==> src/rtl/hazard_scoreboard_pkg.sv <==
`default_nettype none
// +--------------------------------------------------------------------+
// | hazard_scoreboard_pkg                                              |
// | Shared pipeline constants and encodings for the hazard scoreboard. |
// | Revision: 1.0                                                      |
// +--------------------------------------------------------------------+
package hazard_scoreboard_pkg;

    localparam int NREG     = 32;
    localparam int REG_W    = 5;
    localparam int LOAD_LAT = 2;
    localparam int CNT_W    = 3;

    typedef enum logic [1:0] {
        CLASS_ALU  = 2'b00,
        CLASS_LOAD = 2'b01,
        CLASS_LONG = 2'b10,
        CLASS_RSVD = 2'b11
    } id_class_e;

    typedef enum logic [1:0] {
        CAUSE_NONE = 2'b00,
        CAUSE_RAW  = 2'b01,
        CAUSE_WAW  = 2'b10,
        CAUSE_BUSY = 2'b11
    } stall_cause_e;

endpackage
`default_nettype wire

==> src/rtl/hazard_scoreboard_src_check.sv <==
`default_nettype none
// +--------------------------------------------------------------------+
// | scb_src_check                                                      |
// | RAW hazard test for one source operand, with writeback bypass.     |
// | Revision: 1.0                                                      |
// +--------------------------------------------------------------------+
module scb_src_check #(
    parameter int NREG  = 32,
    parameter int REG_W = 5
) (
    input  logic [REG_W-1:0] i_idx,
    input  logic             i_used,
    input  logic [NREG-1:0]  i_cnt_busy,
    input  logic [NREG-1:0]  i_pend,
    input  logic             i_wb_valid,
    input  logic [REG_W-1:0] i_wb_rd,
    output logic             o_hazard
);

    logic w_tracked;
    logic w_wb_hit;

    assign w_tracked = i_used && (i_idx != '0);
    // A writeback landing this cycle feeds the consumer directly.
    assign w_wb_hit  = i_wb_valid && (i_wb_rd == i_idx);
    assign o_hazard  = w_tracked && (i_cnt_busy[i_idx] || (i_pend[i_idx] && !w_wb_hit));

endmodule
`default_nettype wire

==> src/rtl/hazard_scoreboard.sv <==
`default_nettype none
// +--------------------------------------------------------------------+
// | hazard_scoreboard                                                  |
// | Decode-stage producer tracker: stalls issue on RAW/WAW/busy.       |
// | Revision: 1.0                                                      |
// +--------------------------------------------------------------------+
module hazard_scoreboard #(
    parameter int NREG     = hazard_scoreboard_pkg::NREG,
    parameter int REG_W    = hazard_scoreboard_pkg::REG_W,
    parameter int LOAD_LAT = hazard_scoreboard_pkg::LOAD_LAT,
    parameter int CNT_W    = hazard_scoreboard_pkg::CNT_W
) (
    input  logic             clk,
    input  logic             rst,
    input  logic             id_valid,
    input  logic [REG_W-1:0] id_rs1,
    input  logic [REG_W-1:0] id_rs2,
    input  logic             id_rs1_used,
    input  logic             id_rs2_used,
    input  logic [REG_W-1:0] id_rd,
    input  logic             id_rd_wr,
    input  logic [1:0]       id_class,
    input  logic             flush,
    input  logic             wb_valid,
    input  logic [REG_W-1:0] wb_rd,
    output logic             issue_ready,
    output logic [1:0]       stall_cause,
    output logic             long_busy,
    output logic             protocol_err
);

    import hazard_scoreboard_pkg::*;

    localparam logic [CNT_W-1:0] c_load_cnt = CNT_W'(LOAD_LAT - 1);

    logic [CNT_W-1:0] r_cnt [NREG];
    logic [NREG-1:0]  r_pend;
    logic             r_long_busy;
    logic             r_protocol_err;

    logic [NREG-1:0]  w_cnt_busy;
    logic             w_raw1;
    logic             w_raw2;
    logic             w_waw;
    logic             w_busy;
    logic             w_issue;
    logic             w_rd_write;
    logic             w_wb_bad;
    id_class_e        w_class;
    stall_cause_e     w_cause;

    generate
        for (genvar g = 0; g < NREG; g++) begin : g_cnt_busy
            assign w_cnt_busy[g] = (r_cnt[g] != '0);
        end
    endgenerate

    scb_src_check #(.NREG(NREG), .REG_W(REG_W)) u_rs1_check (
        .i_idx      (id_rs1),
        .i_used     (id_rs1_used),
        .i_cnt_busy (w_cnt_busy),
        .i_pend     (r_pend),
        .i_wb_valid (wb_valid),
        .i_wb_rd    (wb_rd),
        .o_hazard   (w_raw1)
    );

    scb_src_check #(.NREG(NREG), .REG_W(REG_W)) u_rs2_check (
        .i_idx      (id_rs2),
        .i_used     (id_rs2_used),
        .i_cnt_busy (w_cnt_busy),
        .i_pend     (r_pend),
        .i_wb_valid (wb_valid),
        .i_wb_rd    (wb_rd),
        .o_hazard   (w_raw2)
    );

    assign w_class    = id_class_e'(id_class);
    assign w_waw      = id_rd_wr && (id_rd != '0) && r_pend[id_rd] &&
                        !(wb_valid && (wb_rd == id_rd));
    assign w_busy     = (w_class == CLASS_LONG) && r_long_busy && !wb_valid;
    assign w_issue    = id_valid && issue_ready && !flush;
    assign w_rd_write = w_issue && id_rd_wr && (id_rd != '0);
    assign w_wb_bad   = (wb_rd == '0) || !r_pend[wb_rd];

    always_comb begin
        w_cause = CAUSE_NONE;
        if (!rst && id_valid) begin
            if (w_raw1 || w_raw2) begin
                w_cause = CAUSE_RAW;
            end else if (w_waw) begin
                w_cause = CAUSE_WAW;
            end else if (w_busy) begin
                w_cause = CAUSE_BUSY;
            end
        end
    end

    assign issue_ready  = !rst && (w_cause == CAUSE_NONE);
    assign stall_cause  = w_cause;
    assign long_busy    = r_long_busy;
    assign protocol_err = r_protocol_err;

    // Later assignments win: issue overrides decrement, and a LONG issue overrides writeback clear.
    always_ff @(posedge clk) begin
        if (rst) begin
            for (int i = 0; i < NREG; i++) begin
                r_cnt[i] <= '0;
            end
            r_pend         <= '0;
            r_long_busy    <= 1'b0;
            r_protocol_err <= 1'b0;
        end else begin
            for (int i = 0; i < NREG; i++) begin
                if (flush) begin
                    r_cnt[i] <= '0;
                end else if (w_cnt_busy[i]) begin
                    r_cnt[i] <= r_cnt[i] - CNT_W'(1);
                end
            end

            if (wb_valid) begin
                if (w_wb_bad) begin
                    r_protocol_err <= 1'b1;
                end else begin
                    r_pend[wb_rd] <= 1'b0;
                    r_long_busy   <= 1'b0;
                end
            end

            if (w_rd_write) begin
                case (w_class)
                    CLASS_LOAD: r_cnt[id_rd] <= c_load_cnt;
                    CLASS_LONG: begin
                        r_cnt[id_rd]  <= '0;
                        r_pend[id_rd] <= 1'b1;
                        r_long_busy   <= 1'b1;
                    end
                    default:    r_cnt[id_rd] <= '0;
                endcase
            end
        end
    end

endmodule
`default_nettype wire
==> config.mk <==
export PLATFORM = asap7
export DESIGN_NAME = hazard_scoreboard
export DESIGN_NICKNAME = d
export VERILOG_FILES = /design/src/rtl/hazard_scoreboard_pkg.sv /design/src/rtl/hazard_scoreboard_src_check.sv /design/src/rtl/hazard_scoreboard.sv
export SDC_FILE = /design/constraint.sdc
export NUM_CORES = 1
export LEC_CHECK = 0
export ABC_AREA = 1
export BUFFER_PORTS_ARGS = -buffer_cell BUFx2_ASAP7_75t_R
export CORE_ASPECT_RATIO = 1.25
export CORE_MARGIN = 1
export CORE_UTILIZATION = 52
export CORNER = BC
export CTS_CLUSTER_DIAMETER = 25
export DETAILED_ROUTE_END_ITERATION = 7
export GPL_TIMING_DRIVEN = 0
export PLACE_DENSITY = 0.75
export SLEW_MARGIN = 20
export SYNTH_ARGS = -nofsm -noshare
export SYNTH_HDL_FRONTEND = slang
export SYNTH_SLANG_ARGS = --single-unit
==> constraint.sdc <==
# times in ps, capacitances in fF
create_clock -name clk -period 485 [get_ports clk]
set_clock_uncertainty 20 [all_clocks]
set_input_delay 97 -clock clk [delete_from_list [all_inputs] [get_ports clk]]
set_output_delay 97 -clock clk [all_outputs]
set_load 0.5 [all_outputs]
==> summary.md, run 1 <==
| Metric | Value |
|---|---|
| Final worst slack | 43.7 ps |
| CTS clock-pin slew for the worst setup and hold paths | between 10 and 15 ps |
| Ys flop type | DFFHQNx1 |
| Design Power | 1.02 mW |
| Total setup buffers inserted after CTS | 0 |
| Die area | 354 um^2 |
| Crit share post-route | about nine tenths |
| GRT overflow | 0 |
| Synth top area cells | DFFHQNx1 26%, NAND2x1 13%, AOI21x1 7.7%, OAI21x1 6.7%, NAND3x1 5.8% |
| RSZ-0062 raised after global routing | false |
| Power density over cell area | approximately 6500 nW/um^2 |
| Ys async rst share | 0% |
| CTS sink cnt | 129 |
| Sw Share | between 20% and 30% |
| Setup TNS Final | 0 ps |
| Ys Warns | 1 |
| Syn Nets | 1261 |
| # setup viols final | 0 |
| Hold Path Class | reg2reg |
| Final Critical Period | 441 ps |
| Max Cap Viol | 0 |
| Avg Synthesized Cell Area | 0.119 um^2 |
| DP Wirelength | approximately 2900 um |
| Row cnt | just under 70 |
| Crit path capture type | output port |
| Synth Cell Area | approximately 150 um^2 |
| Pleak | 103 nW |
| Via count | 11200 |
| Combinational share of power | 13.6% |
| Maximum vdd drop | approximately 3000 uV |
| NumNets Final | 1298 |
| Hold Buf Count CTS | 0 |
| 1st-pass router iterations | 4 |
| Post-Route WL | 3770 um |
| Fin. Hold Viols | 0 |
| #FFs+latches synth | 129 |
| Fin util | 56.6% |
| Sequential share of the synthesized area | 25.6% |
| # DRC | 0 |
| Clock power frac | a little under half |
| Core ar. | 279 um^2 |
| Crit-path max FO | 9 |
| Post-synthesis cell type with the largest combined area | DFFHQNx1 |
| Post-CTS Resized | 0 |
| Area grow syn2layout | 7.50% |
| Slew headroom | 78.9% |
| Int Power | 0.739 mW |
| Slew Viols, Final | 0 |
| Clk Latency, worst-skew pair | about 64 ps |
| 1st-iter DRT viols | 184 |
| Post-synth top area share | around a quarter |
| Routed Antenna Nets | 0 |
| Final Instance Area | 158 um^2 |
| Worst path required time | 368 ps |
| Status | finished clean |
| Clock root cell | BUFx4 |
| Vias in the first global route | a little over 10000 |
| Width of the die | approximately 17 um |
| Switching power | 0.282 mW |
| Antenna cells | 0 |
| CTS buffer count | 17 |
| Worst Setup Start Kind | input pin |
| GRT Resource Usage Total | 13.0% |
| Pin count of the biggest net entering global routing | 17 |
| Avg Vias per Cell | around 7.9 |
| Post-Synthesis Cells | 1231 |
| # IOs | 35 |
| Routability cong. | 0.591 |
| Dpl cell area | between 150 and 200 um^2 |
| Fill cells | 1466 |
| Netlist cell types | 32 |
| Wirelength per Cell | about 2.7 um |
| Sequential power share | 39.4% |
| CTS max path bufs | 2 |
| CTS tree | built |
| First-pass GRT wire length | 5590 um |
| Chip height | 20.8 um |
| Port Buffers | 18 |
| CTS H-tree depth | 4 |
| Worst EP arrival | 324 ps |
| Initial Util | 52.7% |
| CP Class | in2out |
| Worst slew pin tran | 67.7 ps |
| Place WS | 48.9 ps |
| Share of layout cells above drive strength 1 | 22.6% |
| FMAX | 2270 MHz |
[synthesized netlist by cell type (12+ instances only)]
| cell | n |
|---|---|
| NAND2x1 | 213 |
| DFFHQNx1 | 129 |
| INVx1 | 126 |
| AOI21x1 | 97 |
| OAI21x1 | 84 |
| AND3x1 | 74 |
| NOR2x1 | 62 |
| AND2x2 | 59 |
| NAND3x1 | 53 |
| OA21x2 | 53 |
| AO21x1 | 48 |
| BUFx2 | 38 |
| AO22x1 | 31 |
| XOR2x2 | 31 |
| OR4x1 | 28 |
| AOI211x1 | 26 |
| BUFx3 | 15 |
| BUFx6f | 12 |
[worst max-delay path: stages]
cell and delay (ps):
BUFx2 17, INVx2 12, NOR2x2 22, INVx2 23, OA21x2 21, AND3x1 18
NOR2x1 10, OAI21x1 12, NAND2x1 8, NAND2x1 14, OAI21x1 18, OAI21x1 20
NOR2x1 12, BUFx2 15
[power by group through the flow]
stage / Combinational [mW] / Clock [mW] / Sequential [mW]
3_5_place_dp: 0.137 / 0 / 0.415
6_report: 0.139 / 0.479 / 0.402
4_1_cts: 0.137 / 0.480 / 0.403
2_1_floorplan: 0.111 / 0 / 0.415
3_3_place_gp: 0.137 / 0 / 0.415
5_1_grt: 0.142 / 0.494 / 0.402
[per-layer routing]
metal	wire [um]	GRT usage [%]
M7	0	0
M6	0	0
M5	93	2.94
M4	375	2.46
M3	2050	29.5
M2	1250	27.4
[path summary, 6_finish.rpt]
kind	from	end	slack (ps)	cells after the start
max reg2reg	r_cnt[22][0]	r_pend[31]	140	18
max	id_rs1[0]	issue_ready	44	14
min reg2reg	r_cnt[4][2]	r_cnt[4][2]	23	2
min	r_cnt[4][2]	r_cnt[4][2]	23	2
[flip-flops by register name, summed over array words and instances (netlist names)]
signal and cells:
long_busy 1, r_cnt 96, protocol_err 1, r_pend 31
[layout make-up]
| type | count | area (um^2) | area share, % |
|---|---|---|---|
| clock buffers | 24 | 4.94 | 3.13 |
| clock inverters | 8 | 0.729 | 0.462 |
| multi-input cells | 895 | 96.5 | 61.1 |
| inverters | 135 | 6.05 | 3.84 |
| repair buffers | 18 | 1.31 | 0.832 |
| plain buffers | 72 | 6.62 | 4.20 |
| flip-flops and latches | 129 | 37.6 | 23.8 |
| well taps | 138 | 4.02 | 2.55 |
[kinds of logic (layout without fill, tap and decap cells)]
logic type / Yosys count / after routing / share of synthesized area [%]
simple gates: 501 / 501 / 33.2
compound gates: 357 / 357 / 28.5
buf+inv: 207 / 257 / 8.63
flops: 129 / 129 / 25.6
xor+xnor: 37 / 37 / 4.04
[cell usage in the layout, fill, tap and decap left out, drive strengths merged, types with 59 or more instances in the layout]
master | synthesis | layout
NAND2 | 213 | 213
INV | 135 | 143
DFFHQN | 129 | 129
BUF | 72 | 114
AOI21 | 97 | 97
OAI21 | 84 | 84
AND3 | 74 | 74
NOR2 | 66 | 66
AND2 | 59 | 59
[per-stage QoR]
| step | hold slack [ps] | cells |
|---|---|---|
| floorplan | 21.7 | 1231 |
| CTS | 23.0 | 1419 |
| finish | 23.0 | 1419 |
| global placement | 22.4 | 1387 |
| global route | 25.0 | 1419 |
| detailed placement | 22.9 | 1387 |
(Power assumes the default switching activity.)
==> inputs of run 2 (changes only) <==
--- a/config.mk
+++ b/config.mk
@@ -15,6 +15,7 @@
 export DETAILED_ROUTE_END_ITERATION = 7
 export GPL_TIMING_DRIVEN = 0
 export PLACE_DENSITY = 0.75
+export RECOVER_POWER = 50
 export SLEW_MARGIN = 20
 export SYNTH_ARGS = -nofsm -noshare
 export SYNTH_HDL_FRONTEND = slang
==> summary.md, run 2 (same netlist as run 1, synthesis figures left out) <==
| Metric | Value |
|---|---|
| Avg Vias per Cell | 7.92 (about the same) |
| Row cnt | 69 (unchanged) |
| Area grow syn2layout | 7.23% |
| Post-Route WL | 3770 um (about the same) |
| Total setup buffers inserted after CTS | 0 (unchanged) |
| Slew Viols, Final | 0 (unchanged) |
| Routability cong. | 0.591 (unchanged) |
| Width of the die | 17.0 um (unchanged) |
| Maximum vdd drop | 3020 uV (+0.10%) |
| CTS max path bufs | 2 (unchanged) |
| Hold Buf Count CTS | 0 (unchanged) |
| Vias in the first global route | 10100 (unchanged) |
| Worst Setup Start Kind | input pin |
| M4 Wirelength | 376 um (+0.27%) |
| First-pass GRT wire length | 5590 um (unchanged) |
| Share of layout cells above drive strength 1 | 22.6% (-0.078 points) |
| Register area | 37.6 um^2 (unchanged) |
| Worst slew pin tran | 67.7 ps (+0.00955 ps) |
| Sw Share | 27.6% (about the same) |
| CTS clock-pin slew for the worst setup and hold paths | 11 ps (about the same) |
| Wire length on M3 | 2050 um (about the same) |
| Critical path's largest stage delay | 33 ps (+10 ps) |
| CP Cell Sequence | BUFx2, INVx2, NOR2x2, INVx1, OA21x2, AND3x1, NOR2x1, OAI21x1, NAND2x1, NAND2x1, OAI21x1, OAI21x1, NOR2x1, BUFx2 |
| Most frequent CP cell | OAI21x1 |
| Max reg flops | 96 (unchanged) |
| Crit-path max FO | 9 (unchanged) |
| Max Cap Viol | 0 (unchanged) |
| Core ar. | 279 um^2 (unchanged) |
| Antenna cells | 0 (unchanged) |
| Combinational share of power | 13.6% (about the same) |
| Fill cells | 1480 (+0.95%) |
| Final Critical Period | 454 ps (+12.2 ps) |
| CTS tree | built |
| Initial Util | 52.7% (unchanged) |
| Leading cell type in the layout, fill and taps excluded | NAND2x1 |
| Pleak | 102 nW (-0.76%) |
| Worst path required time | 368 ps (about the same) |
| Setup TNS Final | 0 ps (unchanged) |
| # DRC | 0 (unchanged) |
| Clock root cell | BUFx4 |
| Hold slack | 23.1 ps (+0.0745 ps) |
| Cell family with most CP delay | simple AND/OR/NAND/NOR gates |
| Post-CTS Resized | 0 (unchanged) |
| CP Class | in2out |
| Commonest cells after routing, fill and taps aside | 213 x NAND2x1, 129 x DFFHQNx1, 127 x INVx1, 97 x AOI21x1, 84 x OAI21x1 |
| Crit path capture type | output port |
| WL M2 | 1250 um (unchanged) |
| Routed Antenna Nets | 0 (unchanged) |
| NumNets Final | 1298 (unchanged) |
| GRT overflow | 0 (unchanged) |
| Status | finished clean |
| Pin count of the biggest net entering global routing | 17 (unchanged) |
| Sequential power share | 39.4% (about the same) |
| Clock power frac | 47.0% (about the same) |
| Worst EP arrival | 337 ps (+12 ps) |
| Largest Register | r_cnt |
| Switching power | 0.282 mW (about the same) |
| Slew headroom | 78.8% (about the same) |
| FMAX | 2200 MHz (-2.7%) |
| Int Power | 0.738 mW (about the same) |
| Worst path bufs/invs | 4 (unchanged) |
| Wirelength per Cell | 2.66 um (about the same) |
| CTS H-tree depth | 4 (unchanged) |
| CP max stage cell | INVx1 |
| 1st-iter DRT viols | 170 (-7.6%) |
| Hold Path Class | reg2reg |
| Power density over cell area | 6480 nW/um^2 (+0.18%) |
| # setup viols final | 0 (unchanged) |
| Via count | 11200 (+0.036%) |
| # IOs | 35 (unchanged) |
| Crit share post-route | 93.5% (+2.5 points) |
| GRT Resource Usage Total | 13.0% (unchanged) |
| CTS buffer count | 17 (unchanged) |
| Chip height | 20.8 um (unchanged) |
| RSZ-0062 raised after global routing | false |
| Die area | 354 um^2 (unchanged) |
| Multi-input logic area | 96.5 um^2 (unchanged) |
| Top flop regs | r_cnt (96), r_pend (31) |
| Port Buffers | 18 (unchanged) |
| CTS sink cnt | 129 (unchanged) |
| DP Wirelength | 2900 um (unchanged) |
| Design Power | 1.02 mW (about the same) |
| 1st-pass router iterations | 4 (unchanged) |
| Fin. Hold Viols | 0 (unchanged) |
| Clk Latency, worst-skew pair | 64 ps (about the same) |
## run 2: changes by cell type in the layout (fill, tap and decap cells not counted)
cell	change
BUFx2	+10
INVx1	+1
INVx2	-1
BUFx3	-6
BUFx6f	-4
## run 2: per-layer routing
layer,GRT usage (%),share of wire (%)
M5,2.94,2.4
M6,0,0
M7,0,0
M2,27.4,33
M4,2.46,10
M3,29.5,54
## run 2: final timing paths
check	startpoint	endpoint	slack [ps]	cells after the start
hold / removal	r_cnt[4][2]	r_cnt[4][2]	23	2
setup / recovery	id_rs1[0]	issue_ready	31	14
hold reg to reg	r_cnt[4][2]	r_cnt[4][2]	23	2
setup reg to reg	r_cnt[22][0]	r_pend[31]	123	18
## run 2: stage by stage
step	instance area (um^2)	setup WS, ps	std cells	util [%]
after floorplan	147	106	1231	-
after global placement	152	48.6	1387	54.6
after detailed placement	152	48.9	1387	54.6
after CTS	158	48.2	1419	56.6
after global routing	157	23.3	1419	56.5
final	157	31.4	1419	56.5
## run 2: final cells by class
type	count	area share, %
multi-input cells	895	61.3
flip-flops and latches	129	23.9
plain buffers	72	3.97
inverters	135	3.84
clock buffers	24	3.14
well taps	138	2.56
repair buffers	18	0.834
clock inverters	8	0.463
## run 2: tightest hold or removal path: stages (launching register included)
cell and delay, ps:
DFFHQNx1 36, OR4x1 13, AOI21x1 5
## run 2: power by group through the flow
stage / Clock, mW / Combinational (mW) / Sequential [mW]
finish: 0.480 / 0.138 / 0.402
global route: 0.494 / 0.141 / 0.402
CTS: 0.480 / 0.137 / 0.403
detailed placement: 0 / 0.137 / 0.415
global placement: 0 / 0.137 / 0.415
floorplan: 0 / 0.111 / 0.415
